==> config.mk <==
export PLATFORM = ihp-sg13g2
export DESIGN_NAME = vga_timing_param
export DESIGN_NICKNAME = d
export VERILOG_FILES = /design/src/rtl/vga_timing_param.sv
export SDC_FILE = /design/constraint.sdc
export NUM_CORES = 1
export LEC_CHECK = 0
export BUFFER_PORTS_ARGS = -buffer_cell sg13g2_buf_4
export CORE_ASPECT_RATIO = 0.6
export CORE_MARGIN = 35
export CORE_UTILIZATION = 60
export CTS_CLUSTER_SIZE = 8
export DETAILED_ROUTE_END_ITERATION = 8
export GPL_ROUTABILITY_DRIVEN = 0
export PLACE_DENSITY = 0.84
export REMOVE_ABC_BUFFERS = 1
export SLEW_MARGIN = 20
export SYNTH_ARGS = -nofsm -noshare
export SYNTH_HDL_FRONTEND = slang
export SYNTH_SLANG_ARGS = --single-unit
==> constraint.sdc <==
create_clock -name clk -period 4.4 [get_ports clk]
set_clock_uncertainty 0.05 [all_clocks]
set_input_delay 0.88 -clock clk [delete_from_list [all_inputs] [get_ports clk]]
set_output_delay 0.88 -clock clk [all_outputs]
set_load 0.01 [all_outputs]
==> src/rtl/vga_timing_param.sv <==
// vga_timing_param: parametrised VGA timing generator with character-cell
// coordinates and text-pipeline strobes. Every output is a register loaded
// from the next counter state, so outputs always describe the current xpos/ypos.
module vga_timing_param #(
  parameter int unsigned COORD_W    = 11,
  parameter int unsigned H_VISIBLE  = 800,
  parameter int unsigned H_FRONT    = 56,
  parameter int unsigned H_SYNC     = 120,
  parameter int unsigned H_BACK     = 64,
  parameter int unsigned V_VISIBLE  = 600,
  parameter int unsigned V_FRONT    = 37,
  parameter int unsigned V_SYNC     = 6,
  parameter int unsigned V_BACK     = 23,
  parameter int unsigned HSYNC_POL  = 0,
  parameter int unsigned VSYNC_POL  = 0,
  parameter int unsigned CHAR_W     = 8,
  parameter int unsigned CHAR_H     = 10,
  parameter int unsigned LOAD_LEAD  = 7,
  parameter int unsigned DESIGN_LAG = 2,
  parameter int unsigned COLS_W     = 7,
  parameter int unsigned ROWS_W     = 6,
  parameter int unsigned FCNT_W     = 6
) (
  input  logic                                          clk,
  input  logic                                          reset,
  input  logic                                          pix_en,
  output logic                                          hsync,
  output logic                                          vsync,
  output logic [COORD_W-1:0]                            xpos,
  output logic [COORD_W-1:0]                            ypos,
  output logic                                          drawing,
  output logic [$clog2(CHAR_W)-1:0]                     xchar,
  output logic [((CHAR_H > 1) ? $clog2(CHAR_H) : 1)-1:0] ychar,
  output logic [COLS_W-1:0]                             xtext,
  output logic [ROWS_W-1:0]                             ytext,
  output logic                                          load_char,
  output logic                                          load_design,
  output logic                                          draw_char,
  output logic                                          line_start,
  output logic                                          frame_start,
  output logic [FCNT_W-1:0]                             frame_count
);

  localparam int unsigned HT        = H_BACK + H_VISIBLE + H_FRONT + H_SYNC;
  localparam int unsigned VT        = V_BACK + V_VISIBLE + V_FRONT + V_SYNC;
  localparam int unsigned XC_W      = $clog2(CHAR_W);
  localparam int unsigned YC_W      = (CHAR_H > 1) ? $clog2(CHAR_H) : 1;
  localparam int unsigned H_SYNC_ST = HT - H_SYNC;
  localparam int unsigned V_SYNC_ST = VT - V_SYNC;
  localparam int unsigned H_VIS_END = H_BACK + H_VISIBLE;
  localparam int unsigned V_VIS_END = V_BACK + V_VISIBLE;
  localparam int unsigned LW_START  = H_BACK - LOAD_LEAD;
  localparam int unsigned LW_END    = H_BACK + H_VISIBLE - LOAD_LEAD;
  localparam int unsigned LD_START  = LW_START + DESIGN_LAG;
  localparam int unsigned LD_END    = LW_END + DESIGN_LAG;
  localparam int unsigned DC_START  = H_BACK - 1;
  localparam logic        HS_ACT    = 1'(HSYNC_POL);
  localparam logic        VS_ACT    = 1'(VSYNC_POL);

  logic               w_x_wrap;
  logic               w_y_wrap;
  logic [COORD_W-1:0] w_nx;
  logic [COORD_W-1:0] w_ny;
  logic               w_hdraw;
  logic               w_vdraw;
  logic               w_in_lw;
  logic               w_in_ld;
  logic [XC_W-1:0]    w_lphase;
  logic [XC_W-1:0]    w_dphase;
  logic [XC_W-1:0]    w_xchar_n;
  logic [COLS_W-1:0]  w_xtext_n;
  logic [YC_W-1:0]    w_ychar_n;
  logic [ROWS_W-1:0]  w_ytext_n;
  logic               w_load_c;
  logic               w_load_d;
  logic               w_draw_c;

  // Next counter state and every output derived from it
  always_comb begin
    w_x_wrap  = (xpos == COORD_W'(HT - 1));
    w_y_wrap  = w_x_wrap && (ypos == COORD_W'(VT - 1));
    w_nx      = w_x_wrap ? '0 : xpos + COORD_W'(1);
    w_ny      = ypos;
    if (w_x_wrap) begin
      w_ny = w_y_wrap ? '0 : ypos + COORD_W'(1);
    end

    w_hdraw   = (w_nx >= COORD_W'(H_BACK)) && (w_nx < COORD_W'(H_VIS_END));
    w_vdraw   = (w_ny >= COORD_W'(V_BACK)) && (w_ny < COORD_W'(V_VIS_END));

    // Pixel within the cell; the pixel before the first cell reads as a cell end
    w_xchar_n = '0;
    if (w_hdraw) begin
      w_xchar_n = XC_W'(w_nx - COORD_W'(H_BACK));
    end else if (w_nx == COORD_W'(DC_START)) begin
      w_xchar_n = '1;
    end

    // Load window and its delayed copy for the glyph-row fetch
    w_in_lw   = (w_nx >= COORD_W'(LW_START)) && (w_nx < COORD_W'(LW_END));
    w_in_ld   = (w_nx >= COORD_W'(LD_START)) && (w_nx < COORD_W'(LD_END));
    w_lphase  = XC_W'(w_nx - COORD_W'(LW_START));
    w_dphase  = XC_W'(w_nx - COORD_W'(LD_START));
    w_load_c  = w_vdraw && w_in_lw && (w_lphase == '0);
    w_load_d  = w_vdraw && w_in_ld && (w_dphase == '0);
    w_draw_c  = w_vdraw && (w_nx >= COORD_W'(DC_START)) &&
                (w_nx < COORD_W'(H_VIS_END)) && (w_xchar_n == '1);

    // Text column: cell counter that restarts at the window start
    w_xtext_n = xtext;
    if (!w_in_lw || (w_nx == COORD_W'(LW_START))) begin
      w_xtext_n = '0;
    end else if (w_lphase == '0) begin
      w_xtext_n = xtext + COLS_W'(1);
    end

    // Cell row counters step once per line, restarting on the first visible line
    w_ychar_n = ychar;
    w_ytext_n = ytext;
    if (w_x_wrap) begin
      if (!w_vdraw || (w_ny == COORD_W'(V_BACK))) begin
        w_ychar_n = '0;
        w_ytext_n = '0;
      end else if (ychar == YC_W'(CHAR_H - 1)) begin
        w_ychar_n = '0;
        w_ytext_n = ytext + ROWS_W'(1);
      end else begin
        w_ychar_n = ychar + YC_W'(1);
      end
    end
  end

  // Output registers: reset matches the (0,0) state, hold while pix_en is low
  always_ff @(posedge clk or posedge reset) begin
    if (reset) begin
      xpos        <= '0;
      ypos        <= '0;
      hsync       <= ~HS_ACT;
      vsync       <= ~VS_ACT;
      drawing     <= 1'b0;
      xchar       <= '0;
      ychar       <= '0;
      xtext       <= '0;
      ytext       <= '0;
      load_char   <= 1'b0;
      load_design <= 1'b0;
      draw_char   <= 1'b0;
      line_start  <= 1'b1;
      frame_start <= 1'b1;
      frame_count <= '0;
    end else if (pix_en) begin
      xpos        <= w_nx;
      ypos        <= w_ny;
      hsync       <= (w_nx >= COORD_W'(H_SYNC_ST)) ? HS_ACT : ~HS_ACT;
      vsync       <= (w_ny >= COORD_W'(V_SYNC_ST)) ? VS_ACT : ~VS_ACT;
      drawing     <= w_hdraw && w_vdraw;
      xchar       <= w_xchar_n;
      ychar       <= w_ychar_n;
      xtext       <= w_xtext_n;
      ytext       <= w_ytext_n;
      load_char   <= w_load_c;
      load_design <= w_load_d;
      draw_char   <= w_draw_c;
      line_start  <= (w_nx == '0);
      frame_start <= (w_nx == '0) && (w_ny == '0);
      if (w_y_wrap) begin
        frame_count <= frame_count + FCNT_W'(1);
      end
    end
  end

endmodule

## Word-level counts from Yosys, hierarchy flattened

Cells that the tools add are included.

| word-level totals | value |
|---|---|
| register bits after elaboration | 56 |
| input port bits | 3 |

| operators by class | value |
|---|---|
| add/subtract/negate cells | 9 |
| magnitude comparators | 11 |
| equality and inequality tests | 7 |
| mux-type cells | 13 |
| reduce and logical (&&, ||, !) cells | 28 |

Operators with widths:

| operator | count |
|---|---|
| 11-bit by 10-bit < comparator with 1-bit output (second input constant) | 4 |
| 11-bit by 6-bit greater-or-equal comparator with 1-bit output (second input constant) | 3 |
| 11-bit two-way mux | 3 |
| 11-bit by 1-bit adder with 11-bit output (second input constant) | 2 |
| 11-bit by 6-bit equality test with 1-bit output (second input constant) | 2 |
| 11-bit by 10-bit greater-or-equal comparator with 1-bit output (second input constant) | 2 |
| 11-bit zero test | 2 |
| 1-bit logical AND | 14 |
| 7-bit two-way mux | 2 |
| 6-bit by 1-bit adder with 6-bit output (second input constant) | 2 |
| 6-bit two-way mux | 2 |
| 11-bit by 10-bit equality test with 1-bit output (second input constant) | 1 |
| 11-bit equality test (second input constant) | 1 |
| 11-bit by 5-bit equality test with 1-bit output (second input constant) | 1 |
| 11-bit by 5-bit greater-or-equal comparator with 1-bit output (second input constant) | 1 |
| 11-bit by 7-bit greater-or-equal comparator with 1-bit output (second input constant) | 1 |
| 4-bit two-way mux | 2 |
| 7-bit by 1-bit adder with 7-bit output (second input constant) | 1 |
| 3-bit zero test | 2 |
| 3-bit two-way mux | 2 |
| 2-bit AND reduction | 3 |
| 3-bit by 1-bit subtractor with 3-bit output (second input constant) | 2 |
| 4-bit by 1-bit adder with 4-bit output (second input constant) | 1 |
| 4-bit equality test (second input constant) | 1 |
| other kinds (7) | 11 |

## Logic depth before layout (Yosys ltp)

Gate-level depths: netlist of run 1.

| depth | value |
|---|---|
| depth after elaboration | 10 |
| mapped depth | 12 |
| depth with buffers taken out | 7 |

## Worst setup path before layout of run 1

Ideal clock, no wire load.

| timing | value |
|---|---|
| path kind | input to register |
| from | input pix_en |
| to | register frame_count[5] |
| setup time | 0.123 ns |
| arrival | 1.903 ns |
| data required time | 4.227 ns |
| setup slack | 2.324 ns |
| stages on the path | 9 |
| cells stage by stage | buf_1 nand3_1 nor2_1 nand4_1 buf_1 nor2_2 and4_1 nand2_1 xnor2_1 |

| between the ends | value |
|---|---|
| cells in the longest elaborated chain, start to end | 1 |

RTL lines:

| item | RTL line | RTL |
|---|---|---|
| from (decl) | 26 | `input logic pix_en,` |
| 2-bit AND reduction (no source line) | n/a |  |
| to (signal assigned) | 167 | `frame_count <= frame_count + FCNT_W'(1);` |
| to (decl) | 41 | `output logic [FCNT_W-1:0] frame_count` |

Every way passes these cells.
A chain may end at the register's enable or synchronous reset.

## Final worst setup path of run 1

| timing | value |
|---|---|
| from | register xpos[3] |
| to | register ychar[2] (netlist name) |

| between the ends | value |
|---|---|
| cells in the longest elaborated chain, start to end | 9 |

RTL lines:

| item | RTL line | RTL |
|---|---|---|
| from (decl) | 29 | `output logic [COORD_W-1:0] xpos,` |
| from (signal assigned) | 152 | `xpos <= w_nx;` |
| 11-bit equality test (*) | 80 | `w_x_wrap = (xpos == COORD_W'(HT - 1));` |
| 1-bit logical AND | 81 | `w_y_wrap = w_x_wrap && (ypos == COORD_W'(VT - 1));` |
| 11-bit two-way mux | 85 | `w_ny = w_y_wrap ? '0 : ypos + COORD_W'(1);` |
| 11-bit two-way mux | 84 | `if (w_x_wrap) begin` |
| 11-bit by 5-bit greater-or-equal comparator with 1-bit output / 11-bit by 10-bit < comparator with 1-bit output (equally long branches) | 89 | `w_vdraw = (w_ny >= COORD_W'(V_BACK)) && (w_ny < COORD_W'(V_VIS_END));` |
| 1-bit logical AND | 89 |  |
| 1-bit zero test | 121 | `if (!w_vdraw \|\| (w_ny == COORD_W'(V_BACK))) begin` |
| 1-bit logical OR | 121 |  |
| 4-bit two-way mux | 121 |  |
| to (signal assigned) | 158 | `ychar <= w_ychar_n;` |
| to (decl) | 33 | `output logic [((CHAR_H > 1) ? $clog2(CHAR_H) : 1)-1:0] ychar,` |

Every way passes the cells marked *; elsewhere a longest branch is shown, timed or not.

==> impl_metrics.tcl, run 1 <==
set metrics [dict create \
    wirelength_mm 14.5 \
    p_seq_frac 0.620 \
    cts-root-buf "buf_4" \
    antenna_found_initial 0 \
    max_stage_delay_ns 0.47 \
    p_sw_frac 0.260 \
    criticalPathCategory "flip-flop to flip-flop" \
    power.switching_mw 0.349 \
    synth_cells 445 \
    die_h_um 152 \
    syn2layout_area_growth_pct 11.2 \
    vdd_drop_max_mv 2.12 \
    rr_startpoint "xpos[3]" \
    slew_violations 0 \
    cts_buffers 9 \
    min_to "xchar[0]" \
    worst_ep_arrival_time_ns 2.36 \
    gr-usage-all-layers 0.0610 \
    yosysUniqueCellTypes 36 \
    cap_violations 0 \
    taps 0 \
    timing.final.crit_share 0.521 \
    place_inst 501 \
    rsz0062_at_grt "no" \
    yosys.area.top_type "dfrbpq_1" \
    syn_area_per_cell_um2 15.1 \
    setup_viol 0 \
    dpl_cell_area_um2 7320 \
    place_hpwl_mm 11.8 \
    io_pins 59 \
    drtPass1Iterations 4 \
    fmax_mhz 436 \
    critical_path.startpoint "xpos[3]" \
    drive_gt1_frac 0.155 \
    status "finished, final reports clean" \
    drtIter0Drc 224 \
    fin_crit_ns 2.29 \
    pwr-share-comb 0.243 \
    slew_headroom 0.781 \
    finalSetupTns_ns 0 \
    metal3_length_mm 7.48 \
    seq_area_frac_synth 0.409 \
    design_area_um2 7450 \
    synth_common_cells "dfrbpq_1, o21ai_1, nand2_1, inv_1, nor2_1" \
    reg2regPathDepth 9 \
    critical_path.startpoint_type "flip-flop" \
    p_leak_nw 223 \
    metal2Wirelength_mm 6.74 \
    fin_util 0.723 \
    crit_slowest_cell "a221oi_1" \
    clk_latency_ns 0.24 \
    grt_pass1_vias 3376 \
    hp-class "flip-flop to flip-flop" \
    die-width_um 206 \
    drc 0 \
    timing.final.hold_violations 0 \
    fill_cells 489 \
    synthTopCellsByArea "dfrbpq_1, o21ai_1, nand2_1" \
    die-area_um2 31300 \
    crit_path_max_fanout 8 \
    cpMostUsedCell "buf_1" \
    cts_setup_buffers 0 \
    worstPathRequired_ns 4.47 \
    r2r_slack_ns 2.11 \
    hold_buffers 0 \
    critPathBufInv 2 \
    cts_resized 0 \
    post_drt_via_cell_ratio 6.53 \
    vias 3331 \
    yosysTopAreaCellShare 0.409 \
    multi_input_area_um2 3330 \
    io_buffers 58 \
    wl_per_cell_um 28.5 \
    clkTransAtPathRegs_ns 0.06 \
    grt_max_degree 9 \
    cts_num_sinks 56 \
    gr-total-overflow 0 \
    synth_flop_cell "dfrbpq_1" \
    power.share.clock 0.136 \
    holdPathStages 2 \
    yosysMostFrequentCell "dfrbpq_1" \
    drv_fanout 0 \
    end_kind "flip-flop" \
    worstPathCellList "and4_2, nand4_1, buf_1, nand2_1, nand3_1, a221oi_1, buf_1, nand2b_1, o21ai_1" \
    fin_cells 510 \
    regArea_um2 2740 \
    syn_area_um2 6700 \
    cts_tree "done" \
    worstHoldStart "xchar[0]" \
    tightest_slew_ns 0.548 \
    drtAntennaViolNets 0 \
    cts_max_path_buffers 2 \
    path_delay_family "simple AND/OR/NAND/NOR gates" \
    power_density_nw_per_um2 180 \
    yosysWarnings 1 \
    fp.coreArea_um2 10300 \
    grt_pass1_wl_mm 22.4 \
    dr_wl_metal4_um 300 \
    cts-htree-levels 3 \
    start_util 0.650 \
    rr_endpoint "ychar[2]" \
    num-nets-final 515 \
    p_int_mw 0.993 \
    ys_seq_elements 56 \
    antenna_cells 0 \
    rows 20 \
]
-- area by class of cell --
cell class                      instances  share of cell area
Multi-Input combinational cell        324               0.446
Clock buffer                            9              0.0175
Sequential cell                        56               0.368
Inverter                               26              0.0190
Timing Repair Buffer                   95               0.149
-- worst min-delay path: stages, from the launching register on --
cell and delay (ns):
dfrbpq_1 0.18, inv_1 0.04, o21ai_1 0.05
-- layer usage --
| layer | track usage | vias to the layer above | part of all wire |
|---|---|---|---|
| Metal3 | 0.118 | 87 | 0.51 |
| Metal5 | 0 | - | 0.0017 |
| Metal4 | 0 | 4 | 0.021 |
| Metal2 | 0.126 | 1543 | 0.46 |
| Metal1 | - | 1697 | - |
-- stage by stage --
step           setup slack [ns]  power (mW)  hold WS (ns)
2_1_floorplan              1.84        1.00         0.223
3_3_place_gp               2.13        1.16         0.233
3_5_place_dp               1.99        1.17         0.239
4_1_cts                    2.18        1.34         0.251
5_1_grt                    1.98        1.39         0.261
6_report                   2.11        1.34         0.246
-- state kept, by name (all words and copies together) (netlist names), 3 cells and up --
name	cells
xchar	3
frame_count	6
xtext	7
ychar	4
ypos	11
ytext	6
xpos	11
-- kinds of logic (layout without fill, tap and decap cells) --
logic type,count (synthesis),in the layout,share of synthesized area
mux,4,4,0.0108
simple gates,208,208,0.301
compound gates,87,87,0.130
xor+xnor,25,25,0.0542
buf+inv,65,130,0.0940
flops,56,56,0.409
-- power by group through the flow --
stage                     Sequential [mW]  Combinational, mW  Clock (mW)
after floorplan                     0.859              0.141           0
after global placement              0.836              0.319           0
after detailed placement            0.839              0.326           0
after CTS                           0.830              0.327       0.186
after global routing                0.839              0.355       0.198
final                               0.833              0.327       0.183
-- how the worst max path moves through the flow --
stage / endpoint / slack [ns] / cells after the start
5_1_grt: ychar[0] / 1.98 / 9
3_5_place_dp: ychar[1] / 1.99 / 9
4_1_cts: ychar[2] / 2.18 / 9
2_1_floorplan: frame_count[5] / 1.84 / 7
3_3_place_gp: ytext[5] / 2.13 / 10
6_report: ychar[2] / 2.11 / 9
-- layout by cell type, fill, tap and decap left out, drive strengths merged --
cell and count:
a21o 14, a21oi 18, a221oi 4, a22oi 4
and2 16, and3 5, and4 6, buf 104
dfrbpq 56, inv 26, mux2 4, nand2 40
nand2b 8, nand3 22, nand3b 14, nand4 12
nor2 26, nor2b 18, nor3 19, nor4 10
o21ai 47, or2 5, or3 2, or4 5
xnor2 18, xor2 7
No activity file was read; power rests on OpenSTA's default activity.
==> inputs of run 2 (changes only) <==
ABC_AREA = 1   (was not set)
CORE_UTILIZATION = 57   (was 60)
PLACE_DENSITY = 0.82   (was 0.84)
clock period = 2.25 ns   (was 4.4 ns; I/O delays follow)
==> impl_metrics.tcl, run 2 <==
set metrics [dict create \
    drtIter0Drc 156 \
    synth_cells 429 \
    synth_xor_area_frac 0.0635 \
    yosys.area.top_type "dfrbpq_1" \
    timing.final.hold_violations 0 \
    fmax_mhz 470 \
    syn2layout_area_growth_pct 22.8 \
    cap_violations 0 \
    drtAntennaViolNets 0 \
    reg_top3 "xpos: 11 flops, ypos: 11 flops, xtext: 7 flops" \
    post_drt_via_cell_ratio 5.75 \
    criticalPathCategory "flip-flop to flip-flop" \
    cts_num_sinks 56 \
    cts_tree "done" \
    hold_buffers 0 \
    syn_area_um2 5950 \
    fin_crit_ns 2.13 \
    die-width_um 202 \
    cts_buffers 9 \
    rr_startpoint "xpos[6]" \
    cp.depth 21 \
    crit_end "ytext[3]" \
    status "finished, final reports clean" \
    r2r_slack_ns 0.12 \
    taps 0 \
    io_buffers 58 \
    cts_max_path_buffers 2 \
    worst_ep_arrival_time_ns 2.19 \
    wl_per_cell_um 23.9 \
    setup_viol 0 \
    drive_gt1_frac 0.212 \
    die-area_um2 30100 \
    place_hpwl_mm 10.4 \
    timing.final.crit_share 0.946 \
    cts-root-buf "buf_4" \
    holdPathStages 1 \
    cpMostUsedCell "nand2_1" \
    clk_latency_ns 0.24 \
    yosysTopAreaCellShare 0.461 \
    ys_seq_elements 56 \
    slew_headroom 0.886 \
    slew_violations 0 \
    grt_max_degree 9 \
    power_density_nw_per_um2 394 \
    drv_fanout 0 \
    design_area_um2 7300 \
    drc 0 \
    synth_comb_area_leader "simple AND/OR/NAND/NOR gates" \
    yosysUniqueCellTypes 28 \
    rr_endpoint "ytext[3]" \
    num-nets-final 543 \
    die_h_um 149 \
    antenna_found_initial 0 \
    worstPathCellList "buf_1, inv_1, nand2_1, nor2_1, nand3_1, nor3_2, nand4_1, buf_1, nand2_1, nand2_1, nand2_2, a21oi_1, nand2_1, nor2_1, nand2_1, nand2_2, nor2b_2, inv_1, nor2_2, nand2_1, nand2_1" \
    gr-total-overflow 0 \
    layout_commonest_cell "nand2_1" \
    vias 3095 \
    critical_path.startpoint "xpos[6]" \
    synthSimpleGateAreaFrac 0.325 \
    cts-htree-levels 3 \
    vdd_drop_max_mv 4.34 \
    gr-usage-all-layers 0.0553 \
    yosysWarnings 1 \
    grt_pass1_wl_mm 19.6 \
    dr_wl_metal4_um 258 \
    clkTransAtPathRegs_ns 0.05 \
    start_util 0.598 \
    rsz0062_at_grt "yes" \
    metal3_length_mm 6.22 \
    hold_ws_ns 0.241 \
    synth_flop_cell "dfrbpq_1" \
    syn_area_per_cell_um2 13.9 \
    metal2Wirelength_mm 6.39 \
    crit_path_max_fanout 4 \
    tightest_slew_ns 0.286 \
    dpl_cell_area_um2 6960 \
    hp-class "flip-flop to flip-flop" \
    p_leak_nw 210 \
    antenna_cells 0 \
    reg2regPathDepth 21 \
    end_kind "flip-flop" \
    final_cell_mix "nand2_1, buf_4, inv_1" \
    path_delay_family "simple AND/OR/NAND/NOR gates" \
    postLayoutSetupSlackWorst_ns 0.122 \
    finalSetupTns_ns 0 \
    synthMuxAreaShare 0.00915 \
    wirelength_mm 12.9 \
    io_pins 59 \
    synthTopCellsByArea "dfrbpq_1, nand2_1, nor2_1" \
    seq_area_frac_synth 0.461 \
    synth-compound-area-share 0.0744 \
    drtPass1Iterations 4 \
    dp_slack_ns -0.00358 \
    max_stage_delay_ns 0.21 \
    fp.coreArea_um2 9940 \
    fin_util 0.734 \
    rows 20 \
    yosysMostFrequentCell "nand2_1" \
    worstPathRequired_ns 2.32 \
    critical_path.startpoint_type "flip-flop" \
    crit_slowest_cell "nand4_1" \
    synth_common_cells "nand2_1, dfrbpq_1, inv_1, nor2_1" \
    grt_pass1_vias 3105 \
    critPathBufInv 4 \
]
## run 2: cell types whose count changed in the layout (fill, tap and decap cells not counted), sizes merged, moves of 8 or more
cell    delta
nor4       -8
nor2      +31
nand3b    -13
and2      -13
a21oi      +9
inv       +30
buf       +14
a21o      -13
nand2     +52
o21ai     -29
## run 2: final cells by class
cell class,instances,area [um2]
Clock buffer,9,131
Fill cell,464,2640
Inverter,56,308
Multi-Input combinational cell,308,2880
Sequential cell,56,2750
Timing Repair Buffer,109,1230
## run 2: kinds of logic after synthesis
family,Yosys count
flip-flops,56
AND/OR/NAND/NOR,231
multiplexers,3
AO/OA/AOI/OAI,48
XOR/XNOR,26
buffers and inverters,65
## run 2: worst min-delay path by stage
stage / start / slack (ns) / endpoint
global route: frame_count[5] / 0.26 / frame_count[5]
finish: frame_count[5] / 0.24 / frame_count[5]
detailed placement: frame_count[5] / 0.23 / frame_count[5]
CTS: frame_count[5] / 0.24 / frame_count[5]
floorplan: frame_count[5] / 0.24 / frame_count[5]
global placement: frame_count[5] / 0.22 / frame_count[5]
## run 2: power breakdown
group	internal [mW]	switching, mW	total [mW]
Clock	0.148	0.208	0.355
Sequential	1.53	0.0994	1.63
Combinational	0.383	0.507	0.890
Total	2.06	0.814	2.87
## run 2: timing repair
action,4_1_cts,5_1_grt
setup endpoints to repair,4,19
pin swaps,1,10
setup buffers,1,14
gates resized for setup,0,26
## run 2: metal layers
metal / GRT usage / share of wire
Metal5: 0 / 0
Metal3: 0.0999 / 0.48
Metal4: 0 / 0.020
Metal2: 0.124 / 0.50
## run 2: metrics by stage
stage               instances  power (mW)
floorplan                 420        2.08
global placement          514        2.45
detailed placement        514        2.48
CTS                       524        2.83
global route              538        3.01
finish                    538        2.87
==> inputs of run 3 (changes only) <==
ABC_AREA = not set   (was 1)
ABC_CLOCK_PERIOD_IN_PS = 2250   (was not set)
CORE_UTILIZATION = 58   (was 57)
==> impl_metrics.tcl, run 3 (synthesized netlist as in run 1, its figures left out) <==
set metrics [dict create \
    drtIter0Drc 270 \
    wl_per_cell_um 28.1 \
    syn2layout_area_growth_pct 13.9 \
    rows 21 \
    cap_violations 0 \
    clkTransAtPathRegs_ns 0.03 \
    use_metal2 0.136 \
    worst_ep_arrival_time_ns 2.11 \
    antenna_found_initial 0 \
    vdd_drop_max_mv 3.55 \
    postLayoutSetupSlackWorst_ns 0.142 \
    rsz0062_at_grt "no" \
    io_buffers 58 \
    fmax_mhz 474 \
    drive_gt1_frac 0.153 \
    grt_use_metal4 0 \
    rr_endpoint "ytext[1]" \
    end_kind "flip-flop" \
    grt_use_metal3 0.107 \
    drc 0 \
    cts_tree "done" \
    drv_fanout 0 \
    finalSetupTns_ns 0 \
    die-width_um 209 \
    setup_viol 0 \
    cts-root-buf "buf_8" \
    vias 3414 \
    worstHoldStart "frame_count[5]" \
    critical_path.startpoint_type "flip-flop" \
    grt_pass1_wl_mm 22.6 \
    cts_buffers 9 \
    fill_cells 537 \
    grt.busiest_layer "Metal2" \
    min_to "frame_count[5]" \
    die-area_um2 32000 \
    p_leak_nw 258 \
    slew_violations 0 \
    hp-class "flip-flop to flip-flop" \
    crit_path_max_fanout 8 \
    dp_slack_ns 0.192 \
    worstPathRequired_ns 2.25 \
    cts_max_path_buffers 2 \
    r2r_slack_ns 0.14 \
    die_h_um 153 \
    timing.final.crit_share 0.937 \
    final_cell_mix "buf_4, dfrbpq_1, buf_1" \
    wirelength_mm 14.7 \
    gr-total-overflow 0 \
    total_power_mw 2.81 \
    criticalPathCategory "flip-flop to flip-flop" \
    timing.final.hold_violations 0 \
    drtAntennaViolNets 0 \
    grt_max_degree 9 \
    fin_crit_ns 2.11 \
    layout_commonest_cell "buf_4" \
    status "finished, final reports clean" \
    cts_num_sinks 56 \
    reg_top3 "xpos: 11 flops, ypos: 11 flops, xtext: 7 flops" \
    antenna_cells 0 \
    reg2regPathDepth 9 \
    place_hpwl_mm 11.7 \
    critical_path.startpoint "xpos[3]" \
    grt_pass1_vias 3418 \
    rr_startpoint "xpos[3]" \
    start_util 0.609 \
    gr-usage-all-layers 0.0603 \
    holdPathStages 1 \
    clk_latency_ns 0.18 \
    drtPass1Iterations 5 \
    taps 0 \
    cts-htree-levels 3 \
    post_drt_via_cell_ratio 6.54 \
    slew_headroom 0.864 \
    tightest_slew_ns 0.341 \
    num-nets-final 527 \
    io_pins 59 \
    cts_resized 0 \
    power_density_nw_per_um2 369 \
    fp.coreArea_um2 11000 \
]
run 3: changes by cell type in the layout (fill, tap and decap cells not counted), moves of 6 or more:
cell,delta
nor2_1,-22
a21oi_1,-10
nand3b_1,+13
nand2_2,-14
o21ai_1,+29
buf_4,-9
nor3_2,-6
a21o_1,+13
inv_1,-28
nand2_1,-38
buf_8,+9
nor2_2,-9
nor2b_1,+6
and2_1,+13
run 3: worst max-delay path: stages, from the launching register on:
cell and delay, ns:
dfrbpq_1 0.28, and4_2 0.26, and4_1 0.24, buf_1 0.20
o21ai_1 0.13, a221oi_1 0.25, buf_1 0.19, buf_1 0.18
nand3b_1 0.11, nand3_1 0.09
run 3: where the power goes:
group	switching [mW]	total [mW]	internal, mW
registers	0.127	1.64	1.51
clock network	0.230	0.525	0.295
logic	0.354	0.650	0.296
run 3: cell type report:
type	count	area (um2)	share of cell area
Clock buffer	9	212	0.0278
Inverter	26	142	0.0185
Multi-Input combinational cell	324	3330	0.436
Sequential cell	56	2740	0.360
Timing Repair Buffer	107	1200	0.158
run 3: per-layer routing:
layer | up-vias | wire [um]
Metal1 | 1731 | -
Metal2 | 1570 | 7180
Metal3 | 113 | 7010
Metal4 | 0 | 485
Metal5 | - | 0
run 3: worst max path at each step:
stage                           endpoint  slack (ns)
after floorplan           frame_count[5]        0.12
after global placement          xtext[6]        0.31
after detailed placement        xtext[0]        0.19
after CTS                       xtext[0]        0.17
after global routing            ytext[1]        0.08
final                           ytext[1]        0.14
run 3: repair_timing:
item	in CTS	in global routing
hold buffers	0	0
setup endpoints to repair	0	2
setup buffers	0	3
run 3: stage by stage:
| step | util | cells | area (um2) | hold WS (ns) |
|---|---|---|---|---|
| after floorplan | - | 406 | 6210 | 0.223 |
| after global placement | 0.671 | 510 | 7390 | 0.227 |
| after detailed placement | 0.671 | 510 | 7390 | 0.234 |
| after CTS | 0.690 | 519 | 7600 | 0.242 |
| after global routing | 0.693 | 522 | 7630 | 0.254 |
| final | 0.693 | 522 | 7630 | 0.243 |
